### src/rtl/load_store_queue.sv
`default_nettype none
// ============================================================================
// Module : load_store_queue
// Brief  : In-order load/store queue with operand wakeup, commit-gated stores
//          and a beat-serialised memory port.
// Rev    : 1.0  initial release
// ============================================================================
module load_store_queue #(
    parameter int ADDR_BITS = 4,
    parameter int MEM_BYTES = 1,
    parameter int ROB_BITS  = 5
) (
    input  logic                   clk,
    input  logic                   rst,
    input  logic                   rdy,
    input  logic                   issue_valid,
    input  logic [2:0]             issue_optype,
    input  logic [ROB_BITS-1:0]    issue_rob_id,
    input  logic [ROB_BITS-1:0]    issue_qi,
    input  logic [ROB_BITS-1:0]    issue_qj,
    input  logic [31:0]            issue_vi,
    input  logic [31:0]            issue_vj,
    input  logic [31:0]            issue_imm,
    output logic                   lsq_full,
    input  logic                   commit_valid,
    input  logic [ROB_BITS-1:0]    commit_rob_id,
    input  logic                   rollback,
    output logic                   mem_en,
    output logic                   mem_wr,
    output logic [31:0]            mem_addr,
    output logic [8*MEM_BYTES-1:0] mem_wdata,
    input  logic                   mem_done,
    input  logic [8*MEM_BYTES-1:0] mem_rdata,
    input  logic                   alu_valid,
    input  logic [ROB_BITS-1:0]    alu_rob_id,
    input  logic [31:0]            alu_result,
    output logic                   lsq_valid,
    output logic [ROB_BITS-1:0]    lsq_rob_id,
    output logic [31:0]            lsq_result
);

    localparam int                    c_DEPTH        = 1 << ADDR_BITS;
    localparam int                    c_BEAT_W       = 8 * MEM_BYTES;
    localparam logic [ROB_BITS-1:0]   c_RENAMED_ZERO = '0;
    localparam logic [ADDR_BITS-1:0]  c_PTR_ONE      = ADDR_BITS'(1);
    localparam logic [ADDR_BITS:0]    c_CNT_ONE      = (ADDR_BITS+1)'(1);
    localparam logic [ADDR_BITS:0]    c_CNT_FULL     = (ADDR_BITS+1)'(c_DEPTH);
    localparam logic [2:0]            c_NB_H         = 3'((2 + MEM_BYTES - 1) / MEM_BYTES);
    localparam logic [2:0]            c_NB_W         = 3'((4 + MEM_BYTES - 1) / MEM_BYTES);

    localparam logic [2:0] c_OP_LB  = 3'd0;
    localparam logic [2:0] c_OP_LH  = 3'd1;
    localparam logic [2:0] c_OP_LW  = 3'd2;
    localparam logic [2:0] c_OP_LBU = 3'd3;
    localparam logic [2:0] c_OP_LHU = 3'd4;
    localparam logic [2:0] c_OP_SB  = 3'd5;
    localparam logic [2:0] c_OP_SH  = 3'd6;
    localparam logic [2:0] c_OP_SW  = 3'd7;

    typedef enum logic [1:0] {
        ST_IDLE  = 2'd0,
        ST_LOAD  = 2'd1,
        ST_STORE = 2'd2
    } state_t;

    logic [c_DEPTH-1:0]   r_valid;
    logic [c_DEPTH-1:0]   r_committed;
    logic [2:0]           r_op  [c_DEPTH];
    logic [ROB_BITS-1:0]  r_rob [c_DEPTH];
    logic [ROB_BITS-1:0]  r_qi  [c_DEPTH];
    logic [ROB_BITS-1:0]  r_qj  [c_DEPTH];
    logic [31:0]          r_vi  [c_DEPTH];
    logic [31:0]          r_vj  [c_DEPTH];
    logic [31:0]          r_imm [c_DEPTH];
    logic [ADDR_BITS-1:0] r_head;
    logic [ADDR_BITS-1:0] r_tail;
    logic [ADDR_BITS:0]   r_count;

    state_t               r_state;
    logic [2:0]           r_cur_op;
    logic [ROB_BITS-1:0]  r_cur_rob;
    logic [2:0]           r_beat;
    logic [2:0]           r_nbeats;
    logic [31:0]          r_wd;
    logic [31:0]          r_rd;

    logic                 w_push;
    logic                 w_start;
    logic [ROB_BITS-1:0]  w_in_qi;
    logic [ROB_BITS-1:0]  w_in_qj;
    logic [31:0]          w_in_vi;
    logic [31:0]          w_in_vj;
    logic [2:0]           w_h_op;
    logic                 w_h_store;
    logic                 w_h_commit;
    logic [2:0]           w_h_nbeats;
    logic [31:0]          w_h_sdata;
    logic [31:0]          w_h_addr;
    logic [31:0]          w_wshift;
    logic [31:0]          w_rshift;
    logic [c_BEAT_W-1:0]  w_next_wdata;
    logic [31:0]          w_rd_merged;
    logic                 w_last;
    logic [31:0]          w_load_ext;

    assign lsq_full = (r_count == c_CNT_FULL);
    assign w_push   = issue_valid && !lsq_full && !rollback;

    // Operands arriving on either CDB in the issue cycle are captured directly.
    always_comb begin
        w_in_qi = issue_qi;
        w_in_vi = issue_vi;
        w_in_qj = issue_qj;
        w_in_vj = issue_vj;
        if (issue_qi != c_RENAMED_ZERO) begin
            if (alu_valid && issue_qi == alu_rob_id) begin
                w_in_qi = c_RENAMED_ZERO;
                w_in_vi = alu_result;
            end else if (lsq_valid && issue_qi == lsq_rob_id) begin
                w_in_qi = c_RENAMED_ZERO;
                w_in_vi = lsq_result;
            end
        end
        if (issue_qj != c_RENAMED_ZERO) begin
            if (alu_valid && issue_qj == alu_rob_id) begin
                w_in_qj = c_RENAMED_ZERO;
                w_in_vj = alu_result;
            end else if (lsq_valid && issue_qj == lsq_rob_id) begin
                w_in_qj = c_RENAMED_ZERO;
                w_in_vj = lsq_result;
            end
        end
    end

    always_comb begin
        w_h_op     = r_op[r_head];
        w_h_store  = (w_h_op == c_OP_SB) || (w_h_op == c_OP_SH) || (w_h_op == c_OP_SW);
        w_h_commit = r_committed[r_head] || (commit_valid && commit_rob_id == r_rob[r_head]);
        w_start    = (r_state == ST_IDLE) && r_valid[r_head] && !rollback &&
                     (r_qi[r_head] == c_RENAMED_ZERO) && (r_qj[r_head] == c_RENAMED_ZERO) &&
                     (!w_h_store || w_h_commit);
        w_h_addr   = r_vi[r_head] + r_imm[r_head];
        w_h_nbeats = c_NB_W;
        w_h_sdata  = r_vj[r_head];
        case (w_h_op)
            c_OP_LB, c_OP_LBU, c_OP_SB: begin
                w_h_nbeats = 3'd1;
                w_h_sdata  = {24'd0, r_vj[r_head][7:0]};
            end
            c_OP_LH, c_OP_LHU, c_OP_SH: begin
                w_h_nbeats = c_NB_H;
                w_h_sdata  = {16'd0, r_vj[r_head][15:0]};
            end
            default: ;
        endcase
    end

    // Beat b of an access occupies bits [b*c_BEAT_W +: c_BEAT_W] of the 32-bit word.
    always_comb begin
        w_wshift     = ({29'd0, r_beat} + 32'd1) * 32'(c_BEAT_W);
        w_rshift     = {29'd0, r_beat} * 32'(c_BEAT_W);
        w_next_wdata = c_BEAT_W'(r_wd >> w_wshift);
        w_rd_merged  = r_rd | 32'(64'(mem_rdata) << w_rshift);
        w_last       = (r_beat == r_nbeats - 3'd1);
        case (r_cur_op)
            c_OP_LB:  w_load_ext = {{24{w_rd_merged[7]}}, w_rd_merged[7:0]};
            c_OP_LBU: w_load_ext = {24'd0, w_rd_merged[7:0]};
            c_OP_LH:  w_load_ext = {{16{w_rd_merged[15]}}, w_rd_merged[15:0]};
            c_OP_LHU: w_load_ext = {16'd0, w_rd_merged[15:0]};
            default:  w_load_ext = w_rd_merged;
        endcase
    end

    // Entry payload: operand wakeup and issue writes (gated by the valid bits).
    always_ff @(posedge clk) begin
        if (rdy) begin
            for (int i = 0; i < c_DEPTH; i++) begin
                if (r_valid[i] && r_qi[i] != c_RENAMED_ZERO) begin
                    if (alu_valid && r_qi[i] == alu_rob_id) begin
                        r_qi[i] <= c_RENAMED_ZERO;
                        r_vi[i] <= alu_result;
                    end else if (lsq_valid && r_qi[i] == lsq_rob_id) begin
                        r_qi[i] <= c_RENAMED_ZERO;
                        r_vi[i] <= lsq_result;
                    end
                end
                if (r_valid[i] && r_qj[i] != c_RENAMED_ZERO) begin
                    if (alu_valid && r_qj[i] == alu_rob_id) begin
                        r_qj[i] <= c_RENAMED_ZERO;
                        r_vj[i] <= alu_result;
                    end else if (lsq_valid && r_qj[i] == lsq_rob_id) begin
                        r_qj[i] <= c_RENAMED_ZERO;
                        r_vj[i] <= lsq_result;
                    end
                end
            end
            if (w_push) begin
                r_op[r_tail]  <= issue_optype;
                r_rob[r_tail] <= issue_rob_id;
                r_qi[r_tail]  <= w_in_qi;
                r_qj[r_tail]  <= w_in_qj;
                r_vi[r_tail]  <= w_in_vi;
                r_vj[r_tail]  <= w_in_vj;
                r_imm[r_tail] <= issue_imm;
            end
        end
    end

    always_ff @(posedge clk or negedge rst) begin
        if (!rst) begin
            r_valid     <= '0;
            r_committed <= '0;
            r_head      <= '0;
            r_tail      <= '0;
            r_count     <= '0;
            r_state     <= ST_IDLE;
            r_cur_op    <= '0;
            r_cur_rob   <= '0;
            r_beat      <= '0;
            r_nbeats    <= '0;
            r_wd        <= '0;
            r_rd        <= '0;
            mem_en      <= 1'b0;
            mem_wr      <= 1'b0;
            mem_addr    <= '0;
            mem_wdata   <= '0;
            lsq_valid   <= 1'b0;
            lsq_rob_id  <= '0;
            lsq_result  <= '0;
        end else if (rdy) begin
            lsq_valid <= 1'b0;

            for (int i = 0; i < c_DEPTH; i++) begin
                if (r_valid[i] && commit_valid && commit_rob_id == r_rob[i]) begin
                    r_committed[i] <= 1'b1;
                end
            end
            if (w_start) begin
                r_valid[r_head]     <= 1'b0;
                r_committed[r_head] <= 1'b0;
                r_head              <= r_head + c_PTR_ONE;
            end
            if (w_push) begin
                r_valid[r_tail]     <= 1'b1;
                r_committed[r_tail] <= 1'b0;
                r_tail              <= r_tail + c_PTR_ONE;
            end
            case ({w_push, w_start})
                2'b10:   r_count <= r_count + c_CNT_ONE;
                2'b01:   r_count <= r_count - c_CNT_ONE;
                default: ;
            endcase
            if (rollback) begin
                r_valid     <= '0;
                r_committed <= '0;
                r_head      <= '0;
                r_tail      <= '0;
                r_count     <= '0;
            end

            case (r_state)
                ST_IDLE: begin
                    if (w_start) begin
                        r_state   <= w_h_store ? ST_STORE : ST_LOAD;
                        r_cur_op  <= w_h_op;
                        r_cur_rob <= r_rob[r_head];
                        r_beat    <= 3'd0;
                        r_nbeats  <= w_h_nbeats;
                        r_wd      <= w_h_sdata;
                        r_rd      <= '0;
                        mem_en    <= 1'b1;
                        mem_wr    <= w_h_store;
                        mem_addr  <= w_h_addr;
                        mem_wdata <= c_BEAT_W'(w_h_sdata);
                    end
                end
                ST_LOAD: begin
                    if (rollback) begin
                        r_state <= ST_IDLE;
                        mem_en  <= 1'b0;
                    end else if (mem_done) begin
                        r_rd <= w_rd_merged;
                        if (w_last) begin
                            r_state    <= ST_IDLE;
                            mem_en     <= 1'b0;
                            lsq_valid  <= 1'b1;
                            lsq_rob_id <= r_cur_rob;
                            lsq_result <= w_load_ext;
                        end else begin
                            r_beat   <= r_beat + 3'd1;
                            mem_addr <= mem_addr + 32'(MEM_BYTES);
                        end
                    end
                end
                ST_STORE: begin
                    // Committed stores always run to completion, rollback or not.
                    if (mem_done) begin
                        if (w_last) begin
                            r_state <= ST_IDLE;
                            mem_en  <= 1'b0;
                            mem_wr  <= 1'b0;
                        end else begin
                            r_beat    <= r_beat + 3'd1;
                            mem_addr  <= mem_addr + 32'(MEM_BYTES);
                            mem_wdata <= w_next_wdata;
                        end
                    end
                end
                default: r_state <= ST_IDLE;
            endcase
        end
    end

endmodule
`default_nettype wire
### config.mk
export PLATFORM = asap7
export DESIGN_NAME = load_store_queue
export DESIGN_NICKNAME = d
export VERILOG_FILES = /design/src/rtl/load_store_queue.sv
export SDC_FILE = /design/constraint.sdc
export NUM_CORES = 2
export LEC_CHECK = 0
export ABC_AREA = 1
export BUFFER_PORTS_ARGS = -buffer_cell BUFx3_ASAP7_75t_R
export CORE_MARGIN = 1
export CORE_UTILIZATION = 60
export CORNER = WC
export CTS_BUF_LIST = BUFx8_ASAP7_75t_R
export DETAILED_ROUTE_END_ITERATION = 7
export GPL_ROUTABILITY_DRIVEN = 1
export PLACE_DENSITY = 0.79
export SYNTH_ARGS = -nofsm -noshare
export SYNTH_HDL_FRONTEND = slang
export SYNTH_SLANG_ARGS = --single-unit
### constraint.sdc
# times in ps, capacitances in fF
create_clock -name clk -period 944 [get_ports clk]
set_input_delay 94.4 -clock clk [delete_from_list [all_inputs] [get_ports clk]]
set_output_delay 94.4 -clock clk [all_outputs]
set_load 1 [all_outputs]
### asap7_excerpts/config.mk
# Some lines of asap7/config.mk
# A value set with ?= is a default, which the design's own settings replace.
export DONT_USE_CELLS          = *x1p*_ASAP7* *xp*_ASAP7*
export DONT_USE_CELLS          += SDF* ICG*
export IO_PLACER_H             ?= M4
export IO_PLACER_V             ?= M5
export PLACE_DENSITY ?= 0.60
export MIN_ROUTING_LAYER       ?= M2
export MIN_CLK_ROUTING_LAYER   ?= M4
export MAX_ROUTING_LAYER       ?= M7
### asap7_excerpts/tech.lef
# Some lines of asap7/lef/asap7_tech_1x_201209.lef
LAYER M1
  TYPE ROUTING ;
  DIRECTION VERTICAL ;
  PITCH 0.036 ;
  WIDTH 0.018 ;
END M1
LAYER M2
  TYPE ROUTING ;
  DIRECTION HORIZONTAL ;
  WIDTH 0.018 ;
  PITCH 0.045 0.036 ;
END M2
LAYER M3
  TYPE ROUTING ;
  DIRECTION VERTICAL ;
  PITCH 0.036 ;
  WIDTH 0.018 ;
END M3
LAYER M4
  TYPE ROUTING ;
  DIRECTION HORIZONTAL ;
  PITCH 0.048 ;
  WIDTH 0.024 ;
END M4
LAYER M5
  TYPE ROUTING ;
  DIRECTION VERTICAL ;
  PITCH 0.048 ;
  WIDTH 0.024 ;
END M5
LAYER M6
  TYPE ROUTING ;
  DIRECTION HORIZONTAL ;
  PITCH 0.064 ;
  WIDTH 0.032 ;
END M6
LAYER M7
  TYPE ROUTING ;
  DIRECTION VERTICAL ;
  PITCH 0.064 ;
  WIDTH 0.032 ;
  TYPE ROUTING ;
  DIRECTION VERTICAL ;
END M7
# Some lines of asap7/lef/asap7sc7p5t_28_R_1x_220121a.lef
SITE asap7sc7p5t
  CLASS CORE ;
  SIZE 0.054 BY 0.270 ;
END asap7sc7p5t
### asap7_excerpts/setRC.tcl
# Some lines of asap7/setRC.tcl
# Resistance in kohm and capacitance in fF, per um of wire. Final timing uses extracted values instead.
set_layer_rc -layer M2 -resistance 4.62311E-02 -capacitance 1.84542E-01
set_layer_rc -layer M3 -resistance 3.63251E-02 -capacitance 1.53955E-01
set_layer_rc -layer M4 -resistance 2.03083E-02 -capacitance 1.89434E-01
set_layer_rc -layer M5 -resistance 1.93005E-02 -capacitance 1.71593E-01
set_layer_rc -layer M6 -resistance 1.18619E-02 -capacitance 1.76146E-01
set_layer_rc -layer M7 -resistance 1.25311E-02 -capacitance 1.47030E-01
set_wire_rc -signal -resistance 3.23151E-02 -capacitance 1.73323E-01
set_wire_rc -clock -resistance 5.13971E-02 -capacitance 1.44549E-01
### asap7_excerpts/cells.lib
/* Parts of the Liberty data used for synthesis and timing (excerpt, values as in the source). It
   holds, for a selection of cell families, the type with the most total area after synthesis. It
   also covers part of the worst setup path after layout. Some of that path's arcs have their delay
   table, with only the index points near the path's slews and loads. Where several tables fit an
   arc's edges, the slowest sets its delay; tables that set no delay on this path are left out.
   Further tables are examples, with their first few index points only. All files have the units and
   conditions of the first. Everything else is left out. */
/* asap7/lib/NLDM/asap7sc7p5t_AO_RVT_SS_nldm_211120.lib.gz */
library (asap7sc7p5t_AO_RVT_SS_nldm_211120) {
  delay_model : table_lookup;
  capacitive_load_unit (1,ff);
  leakage_power_unit : "1pW";
  time_unit : "1ps";
  voltage_unit : "1V";
  nom_temperature : 100;
  nom_voltage : 0.63;
  operating_conditions (PVT_0P63V_100C) {
    process : 1;
    temperature : 100;
    voltage : 0.63;
  }
  lu_table_template (delay_template_7x7_x1) {
    variable_1 : input_net_transition;
    variable_2 : total_output_net_capacitance;
  }
  power_lut_template (power_template_7x7_x1) {
    variable_1 : input_transition_time;
    variable_2 : total_output_net_capacitance;
  }
  cell (AO21x1_ASAP7_75t_R) {
    area : 0.08748;
    leakage_power () {
      value : 1595.57;
    }
    pin (Y) {
      direction : output;
      function : "(A1 * A2) + (B)";
      internal_power () {
        related_pin : "B";
        when : "(!A1 * !A2)";
        rise_power (power_template_7x7_x1) {
          index_1 ("5, 10, 20");
          index_2 ("0.72, 1.44, 2.88");
          values ( \
            "0.0825674, 0.085276, 0.087346", \
            "0.0801757, 0.0829891, 0.0852547", \
            "0.0757783, 0.0782676, 0.0810863" \
          );
        }
      }
    }
    pin (A1) {
      direction : input;
      capacitance : 0.514506;
    }
    pin (A2) {
      direction : input;
      capacitance : 0.528252;
    }
    pin (B) {
      direction : input;
      capacitance : 0.529141;
    }
  }
  cell (AOI22x1_ASAP7_75t_R) {
    area : 0.1458;
    pin (Y) {
      direction : output;
      function : "(!A1 * !B1) + (!A1 * !B2) + (!A2 * !B1) + (!A2 * !B2)";
      timing () {
        related_pin : "B1";
        timing_sense : negative_unate;
        timing_type : combinational;
        when : "(!A1 * A2 * B2)";
        cell_rise (delay_template_7x7_x1) {
          index_1 ("20, 40, 80");
          index_2 ("0.72, 1.44");
          values ( \
            "22.141, 26.7896", \
            "26.8379, 31.8662", \
            "33.1966, 39.2999" \
          );
        }
      }
    }
    pin (A1) {
      direction : input;
      capacitance : 0.987656;
    }
    pin (A2) {
      direction : input;
      capacitance : 1.12209;
    }
    pin (B1) {
      direction : input;
      capacitance : 0.901128;
    }
    pin (B2) {
      direction : input;
      capacitance : 1.03835;
    }
  }
}
/* asap7/lib/NLDM/asap7sc7p5t_INVBUF_RVT_SS_nldm_220122.lib.gz */
library (asap7sc7p5t_INVBUF_RVT_SS_nldm_211120) {
  lu_table_template (delay_template_7x7_x1) {
    variable_1 : input_net_transition;
    variable_2 : total_output_net_capacitance;
  }
  cell (BUFx2_ASAP7_75t_R) {
    area : 0.0729;
    leakage_power () {
      value : 1885.9;
    }
    pin (Y) {
      direction : output;
      function : "A";
    }
    pin (A) {
      direction : input;
      capacitance : 0.5065;
    }
  }
  cell (BUFx6f_ASAP7_75t_R) {
    area : 0.1458;
    pin (Y) {
      direction : output;
      function : "A";
      timing () {
        related_pin : "A";
        timing_sense : positive_unate;
        timing_type : combinational;
        cell_fall (delay_template_7x7_x1) {
          index_1 ("40, 80, 160");
          index_2 ("5.76, 11.52, 23.04, 46.08");
          values ( \
            "39.0962, 44.7122, 54.6717, 73.7153", \
            "49.4843, 55.4354, 65.6246, 84.6795", \
            "63.2342, 69.599, 80.1976, 99.4632" \
          );
        }
      }
    }
    pin (A) {
      direction : input;
      capacitance : 1.11924;
    }
  }
  cell (INVx1_ASAP7_75t_R) {
    area : 0.04374;
    leakage_power () {
      value : 707.158;
    }
    pin (Y) {
      direction : output;
      function : "!A";
    }
    pin (A) {
      direction : input;
      capacitance : 0.578766;
    }
  }
}
/* asap7/lib/NLDM/asap7sc7p5t_SEQ_RVT_SS_nldm_220123.lib */
library (asap7sc7p5t_SEQ_RVT_SS_nldm_220123) {
  power_lut_template (passive_power_template_7x1) {
    variable_1 : input_transition_time;
  }
  cell (DFFHQNx1_ASAP7_75t_R) {
    area : 0.2916;
    leakage_power () {
      value : 3148.24;
    }
    pin (QN) {
      direction : output;
      function : "IQN";
    }
    pin (CLK) {
      direction : input;
      capacitance : 0.446638;
      internal_power () {
        when : "(!D * !QN)";
        fall_power (passive_power_template_7x1) {
          index_1 ("5, 10, 20");
          values ( \
            "0.451302, 0.449199, 0.445102" \
          );
        }
      }
    }
    pin (D) {
      direction : input;
      capacitance : 0.524726;
    }
    ff (IQN,IQNN) {
      clocked_on : "CLK";
      next_state : "!D";
    }
  }
}
/* asap7/lib/NLDM/asap7sc7p5t_SIMPLE_RVT_SS_nldm_211120.lib.gz */
library (asap7sc7p5t_SIMPLE_RVT_SS_nldm_211120) {
  lu_table_template (delay_template_7x7_x1) {
    variable_1 : input_net_transition;
    variable_2 : total_output_net_capacitance;
  }
  cell (AND3x1_ASAP7_75t_R) {
    area : 0.08748;
    pin (Y) {
      direction : output;
      function : "(A * B * C)";
      timing () {
        related_pin : "B";
        timing_sense : positive_unate;
        timing_type : combinational;
        cell_rise (delay_template_7x7_x1) {
          index_1 ("20, 40, 80, 160");
          index_2 ("0.72, 1.44, 2.88");
          values ( \
            "37.3614, 43.2361, 53.491", \
            "42.0792, 47.922, 58.1606", \
            "49.7232, 55.8127, 66.2877", \
            "61.1258, 67.4347, 78.0918" \
          );
        }
      }
    }
    pin (A) {
      direction : input;
      capacitance : 0.548668;
    }
    pin (B) {
      direction : input;
      capacitance : 0.511133;
    }
    pin (C) {
      direction : input;
      capacitance : 0.510343;
    }
  }
  cell (NOR2x1_ASAP7_75t_R) {
    area : 0.08748;
    leakage_power () {
      value : 1352.53;
    }
    pin (Y) {
      direction : output;
      function : "(!A * !B)";
      timing () {
        related_pin : "B";
        timing_sense : negative_unate;
        timing_type : combinational;
        cell_fall (delay_template_7x7_x1) {
          index_1 ("10, 20, 40");
          index_2 ("0.72, 1.44");
          values ( \
            "11.8605, 15.5936", \
            "15.4593, 19.281", \
            "20.5977, 25.8017" \
          );
        }
      }
    }
    pin (A) {
      direction : input;
      capacitance : 0.940205;
    }
    pin (B) {
      direction : input;
      capacitance : 0.955654;
    }
  }
}
The excerpt's cells in the synthesized netlist
- cells by type (library cell ; number ; total area (um2)):
    DFFHQNx1 ; 1824 ; 531.878
    AO21x1 ; 2666 ; 233.222
    NOR2x1 ; 1960 ; 171.461
    BUFx2 ; 1546 ; 112.703
    INVx1 ; 1783 ; 77.988
    AND3x1 ; 458 ; 40.066
    AOI22x1 ; 243 ; 35.429
    BUFx6f ; 47 ; 6.853
    other types (40) ; 5014 ; 641.622
    all cells ; 15541 ; 1851.223

Slew, load and delay along the final worst setup path
Extracted parasitics: loads include the wires, and delays are computed at the effective capacitance, not at the whole load.
- path kind: reg-to-reg
- launch clock arrival: 187.5 ps
- arc by arc (library cell ; arc ; edges ; input wire delay (ps) ; input transition (ps) ; fanout ; load (fF) ; cell delay (ps) ; output arrival (ps)):
    DFFASRHQNx1 ; CLK -> QN ; rise -> fall ; 0.0 ; 21.7 ; 2 ; 2.55 ; 106.6 ; 294.1
    BUFx6f ; A -> Y ; fall -> fall ; 0.1 ; 57.1 ; 6 ; 11.00 ; 48.4 ; 342.7
    INVx11 ; A -> Y ; fall -> rise ; 0.8 ; 28.0 ; 18 ; 21.26 ; 24.9 ; 368.4
    NOR2x2 ; B -> Y ; rise -> fall ; 1.3 ; 38.6 ; 10 ; 12.24 ; 48.4 ; 418.1
    BUFx6f ; A -> Y ; fall -> fall ; 1.4 ; 74.7 ; 28 ; 43.14 ; 57.4 ; 476.8
    BUFx4f ; A -> Y ; fall -> fall ; 32.4 ; 135.3 ; 14 ; 18.55 ; 75.8 ; 585.0
    AOI22x1 ; B1 -> Y ; fall -> rise ; 9.7 ; 70.0 ; 1 ; 0.62 ; 30.8 ; 625.5
    AND3x1 ; B -> Y ; rise -> rise ; 0.0 ; 41.2 ; 1 ; 1.28 ; 46.8 ; 672.4
    NOR2x1 ; B -> Y ; rise -> fall ; 0.1 ; 28.1 ; 1 ; 1.43 ; 21.8 ; 694.3
    NAND2x1 ; A -> Y ; fall -> rise ; 0.2 ; 23.9 ; 3 ; 5.79 ; 53.5 ; 748.0
    XNOR2x2 ; B -> Y ; rise -> fall ; 3.1 ; 97.1 ; 3 ; 2.88 ; 77.0 ; 828.1
    NOR2x1 ; B -> Y ; fall -> rise ; 0.3 ; 26.9 ; 3 ; 2.79 ; 32.1 ; 860.5
    NAND2x1 ; A -> Y ; rise -> fall ; 0.4 ; 48.7 ; 2 ; 2.28 ; 28.1 ; 888.9
    INVx1 ; A -> Y ; fall -> rise ; 0.4 ; 32.5 ; 2 ; 2.09 ; 28.6 ; 917.9
    AOI21x1 ; A1 -> Y ; rise -> fall ; 0.1 ; 38.0 ; 4 ; 3.73 ; 35.4 ; 953.4
    INVx1 ; A -> Y ; fall -> rise ; 0.4 ; 46.5 ; 3 ; 2.87 ; 38.8 ; 992.7
    OAI21x1 ; A1 -> Y ; rise -> fall ; 0.1 ; 51.3 ; 1 ; 1.42 ; 23.7 ; 1016.5
    NAND3x1 ; A -> Y ; fall -> rise ; 0.2 ; 27.3 ; 1 ; 1.06 ; 24.1 ; 1040.8
    AOI21x1 ; A2 -> Y ; rise -> fall ; 0.1 ; 35.1 ; 1 ; 1.09 ; 19.6 ; 1060.5
    OAI21x1 ; A2 -> Y ; fall -> rise ; 0.1 ; 49.6 ; 1 ; 0.92 ; 25.9 ; 1086.5
- data arrival time: 1086.6 ps
- required time: 1093.8 ps
- slack: 7.2 ps

==> impl_metrics.tcl <==
set metrics [dict create \
    status "complete, no violations" \
    synthCells 15540 \
    leakagePower_nw 23210 \
    finClkSkew_ps 18.11 \
    grt_max_degree 85 \
    hp-start "issue_rob_id[1]" \
    slowest_delay_ps 107 \
    ys_types 48 \
    htreeDepth 5 \
    gr-usage-all-layers_pct 22.95 \
    fp.coreArea_sq_mm 0.003073 \
    clk_pin_slew_worst_paths_ps 24 \
    hp-class "in -> reg" \
    num-fill-cells 16110 \
    start_util_pct 60.25 \
    preCtsSetupSlack_ps -1.517 \
    ys_ff_latch 2021 \
    cp-end-kind "flop" \
    reg2reg_depth 19 \
    ys_async_sr_fraction_pct 9.748 \
    setup_viol 0 \
    min_period_ps 936.8 \
    tightest_slew_ps 314.6 \
    crit_required_ps 1094 \
    pin_count 253 \
    clockBufferDepth 4 \
    synth_top_cell_by_area "DFFHQNx1" \
    seq_area_frac_synth_pct 32.77 \
    die_area_sq_mm 0.003312 \
    root_buffer "BUFx8" \
    hold_depth 5 \
    drt-total-wl_mm 66.18 \
    drt_iter0_markers 4770 \
    finalWorstSetupSlack_ps 7.183 \
    crit_path_cell_trace "BUFx6f, INVx11, NOR2x2, BUFx6f, BUFx4f, AOI22x1, AND3x1, NOR2x1, NAND2x1, XNOR2x2, NOR2x1, NAND2x1, INVx1, AOI21x1, INVx1, OAI21x1, NAND3x1, AOI21x1, OAI21x1" \
    critPathArrivalTime_ps 1087 \
    numCtsBuffers 267 \
    clk_latency_ps 195 \
    tns_ps 0 \
    via_count 158200 \
    synthXorXnorAreaFrac_pct 2.704 \
    die_height_microns 57.55 \
    synth-simple-area-share_pct 19.49 \
    grt_pass1_wl_mm 89.66 \
    crit_type "reg -> reg" \
    antenna_left 0 \
    powerDensity_mw_per_mm2 4075 \
    postSynthAreaPerCell_sq_um 0.1191 \
    synth.top_cell.area_share_pct 28.73 \
    rr_startpoint "r_head[0]" \
    slowest_stage "DFFASRHQNx1" \
    dr_wl_m3_mm 30.38 \
    synth-compound-area-share_pct 33.67 \
    cts_sinks 2021 \
    ir_drop_v 0.002035 \
    vias_per_cell 9.815 \
    drv_cap 0 \
    grt_pass1_vias 130500 \
    hold_viol_final 0 \
    n_antenna_cell 0 \
    synth_comb_area_leader "compound AO/OA/AOI/OAI gates" \
    relSlewSlack_pct 1.687 \
    avgRoutedWirePerCell_microns 4.107 \
    hold-path-endpoint "r_rob[15][1]" \
    max_freq_mhz 1067 \
    wl_m4_mm 13.95 \
    final_common_cell "AO21x1" \
    cp-start-kind "flop" \
    wl_m2_mm 16.41 \
    hold_ws_ps 14.77 \
    drive_gt1_share_pct 17.65 \
    grt_overflow 0 \
    dpl_cell_area_sq_mm 0.001824 \
    synth_area_leaders "DFFHQNx1 29%, AO21x1 13%, NOR2x1 9.3%" \
    placement.io_buffers 252 \
    maxSlewViolCount 0 \
    final_nets 15490 \
    fp-row-count 205 \
    gp_congestion 0.6650 \
    path_max_fanout 28 \
    cts_tree "built" \
    synthAdderAreaFrac_pct 0.03623 \
    final.period_utilization_pct 99.24 \
    drc 0 \
    stdcell_area_sq_mm 0.001904 \
    place_hpwl_mm 42.71 \
    grt_setup_unrepaired "true" \
    die_w_microns 57.55 \
    r2r_end "mem_addr[25]" \
    synthToLayoutAreaGrowth_pct 2.856 \
    drt-pass1-iter-count 8 \
    synth_warnings 1 \
    synthFlopType "DFFHQNx1" \
    reg2reg_slack_ps 7 \
    final_cell_mix "2666 x AO21x1, 1955 x NOR2x1, 1824 x DFFHQNx1" \
    netlist_area_sq_mm 0.001851 \
]
## metrics by stage
stage	cells	power, W	util, %
detailed placement	15450	0.006025	59.37
CTS	16110	0.007653	61.91
global placement	15450	0.005999	59.37
floorplan	15740	0.005558	-
finish	16120	0.007758	61.97
global route	16120	0.007900	61.97
## routing by layer
| layer | track usage [%] | part of all wire (%) | vias up |
|---|---|---|---|
| M1 | - | - | 52330 |
| M2 | 46.47 | 25 | 82500 |
| M3 | 45.57 | 46 | 19400 |
| M4 | 10.63 | 21 | 3627 |
| M5 | 10.17 | 7.6 | 306 |
| M6 | 0.06913 | 0.59 | 21 |
| M7 | 0.09168 | 0.062 | - |
## how the worst max path moves through the flow
stage,from,endpoint,depth (start not counted)
after floorplan,r_head[1],mem_addr[10],20
after global placement,r_head[0],mem_addr[20],20
after detailed placement,r_head[0],mem_addr[22],19
after global routing,r_head[0],mem_addr[20],20
final,r_head[0],mem_addr[25],19
after CTS,r_head[0],mem_addr[30],21
## power breakdown
group / internal [W] / switching [W] / total [W] / leakage (nW)
Sequential: 0.00287 / 0.000367 / 0.00324 / 5750
Clock: 0.000922 / 0.000781 / 0.00170 / 1140
Combinational: 0.00129 / 0.00151 / 0.00282 / 16300
Total: 0.00508 / 0.00266 / 0.00776 / 23200
## registers in the layout, summed over array words and instances, names as in the netlist, 32 cells and up
| register | cells |
|---|---|
| lsq_result | 32 |
| mem_addr | 32 |
| r_imm | 512 |
| r_op | 48 |
| r_qi | 80 |
| r_qj | 80 |
| r_rd | 32 |
| r_rob | 80 |
| r_vi | 512 |
| r_vj | 512 |
## critical path: cells and delay by family, from the launching register on
kind	cells	cell delay (ps)
and+or+nand+nor	7	255
DFF	1	107
buffers and inverters	6	274
xor gates and xnor gates	1	77
AOI/OAI and AO/OA	5	135
## cell families (layout without fill, tap and decap cells)
| group | after synthesis | in the layout |
|---|---|---|
| simple gates | 3992 | 3992 |
| compound gates | 5714 | 5714 |
| buf+inv | 3497 | 3259 |
| other cells | 1 | 197 |
| xor+xnor | 312 | 312 |
| flops | 2021 | 2021 |
| fa+ha+maj | 4 | 4 |
## cells in the mapped netlist, types with 29 or more instances
| library cell | n |
|---|---|
| AND2x2 | 419 |
| AND3x1 | 458 |
| AND5x1 | 50 |
| AO21x1 | 2666 |
| AO221x1 | 480 |
| AO22x1 | 436 |
| AO32x1 | 399 |
| AOI21x1 | 212 |
| AOI221x1 | 50 |
| AOI22x1 | 243 |
| BUFx2 | 1546 |
| BUFx3 | 63 |
| BUFx4f | 29 |
| BUFx6f | 47 |
| DFFASRHQNx1 | 197 |
| DFFHQNx1 | 1824 |
| INVx1 | 1783 |
| NAND2x1 | 715 |
| NAND3x1 | 73 |
| NOR2x1 | 1960 |
| NOR3x1 | 34 |
| OA211x2 | 58 |
| OA21x2 | 426 |
| OAI21x1 | 453 |
| OAI22x1 | 253 |
| OR3x1 | 177 |
| OR4x1 | 33 |
| XNOR2x2 | 118 |
| XOR2x2 | 193 |
## final cells by class
type	count	area, sq um	share of cell area (%)
tie	197	8.617	0.4525
clock buffer	320	55.99	2.940
multi-input combinational	10020	1035	54.36
sequential	2021	606.6	31.86
tap	617	17.99	0.9449
inverter	1797	80.38	4.221
timing repair buffer	1006	92.22	4.843
clock inverter	136	7.305	0.3836
## what timing repair did
action,in CTS,in global routing
hold buffers,192,0
gates cloned,0,1
setup buffers,3,10
pin swaps,2,8
endpoints found under the setup margin,8,31
endpoints found under the hold margin,1152,0
(Power assumes the default switching activity.)
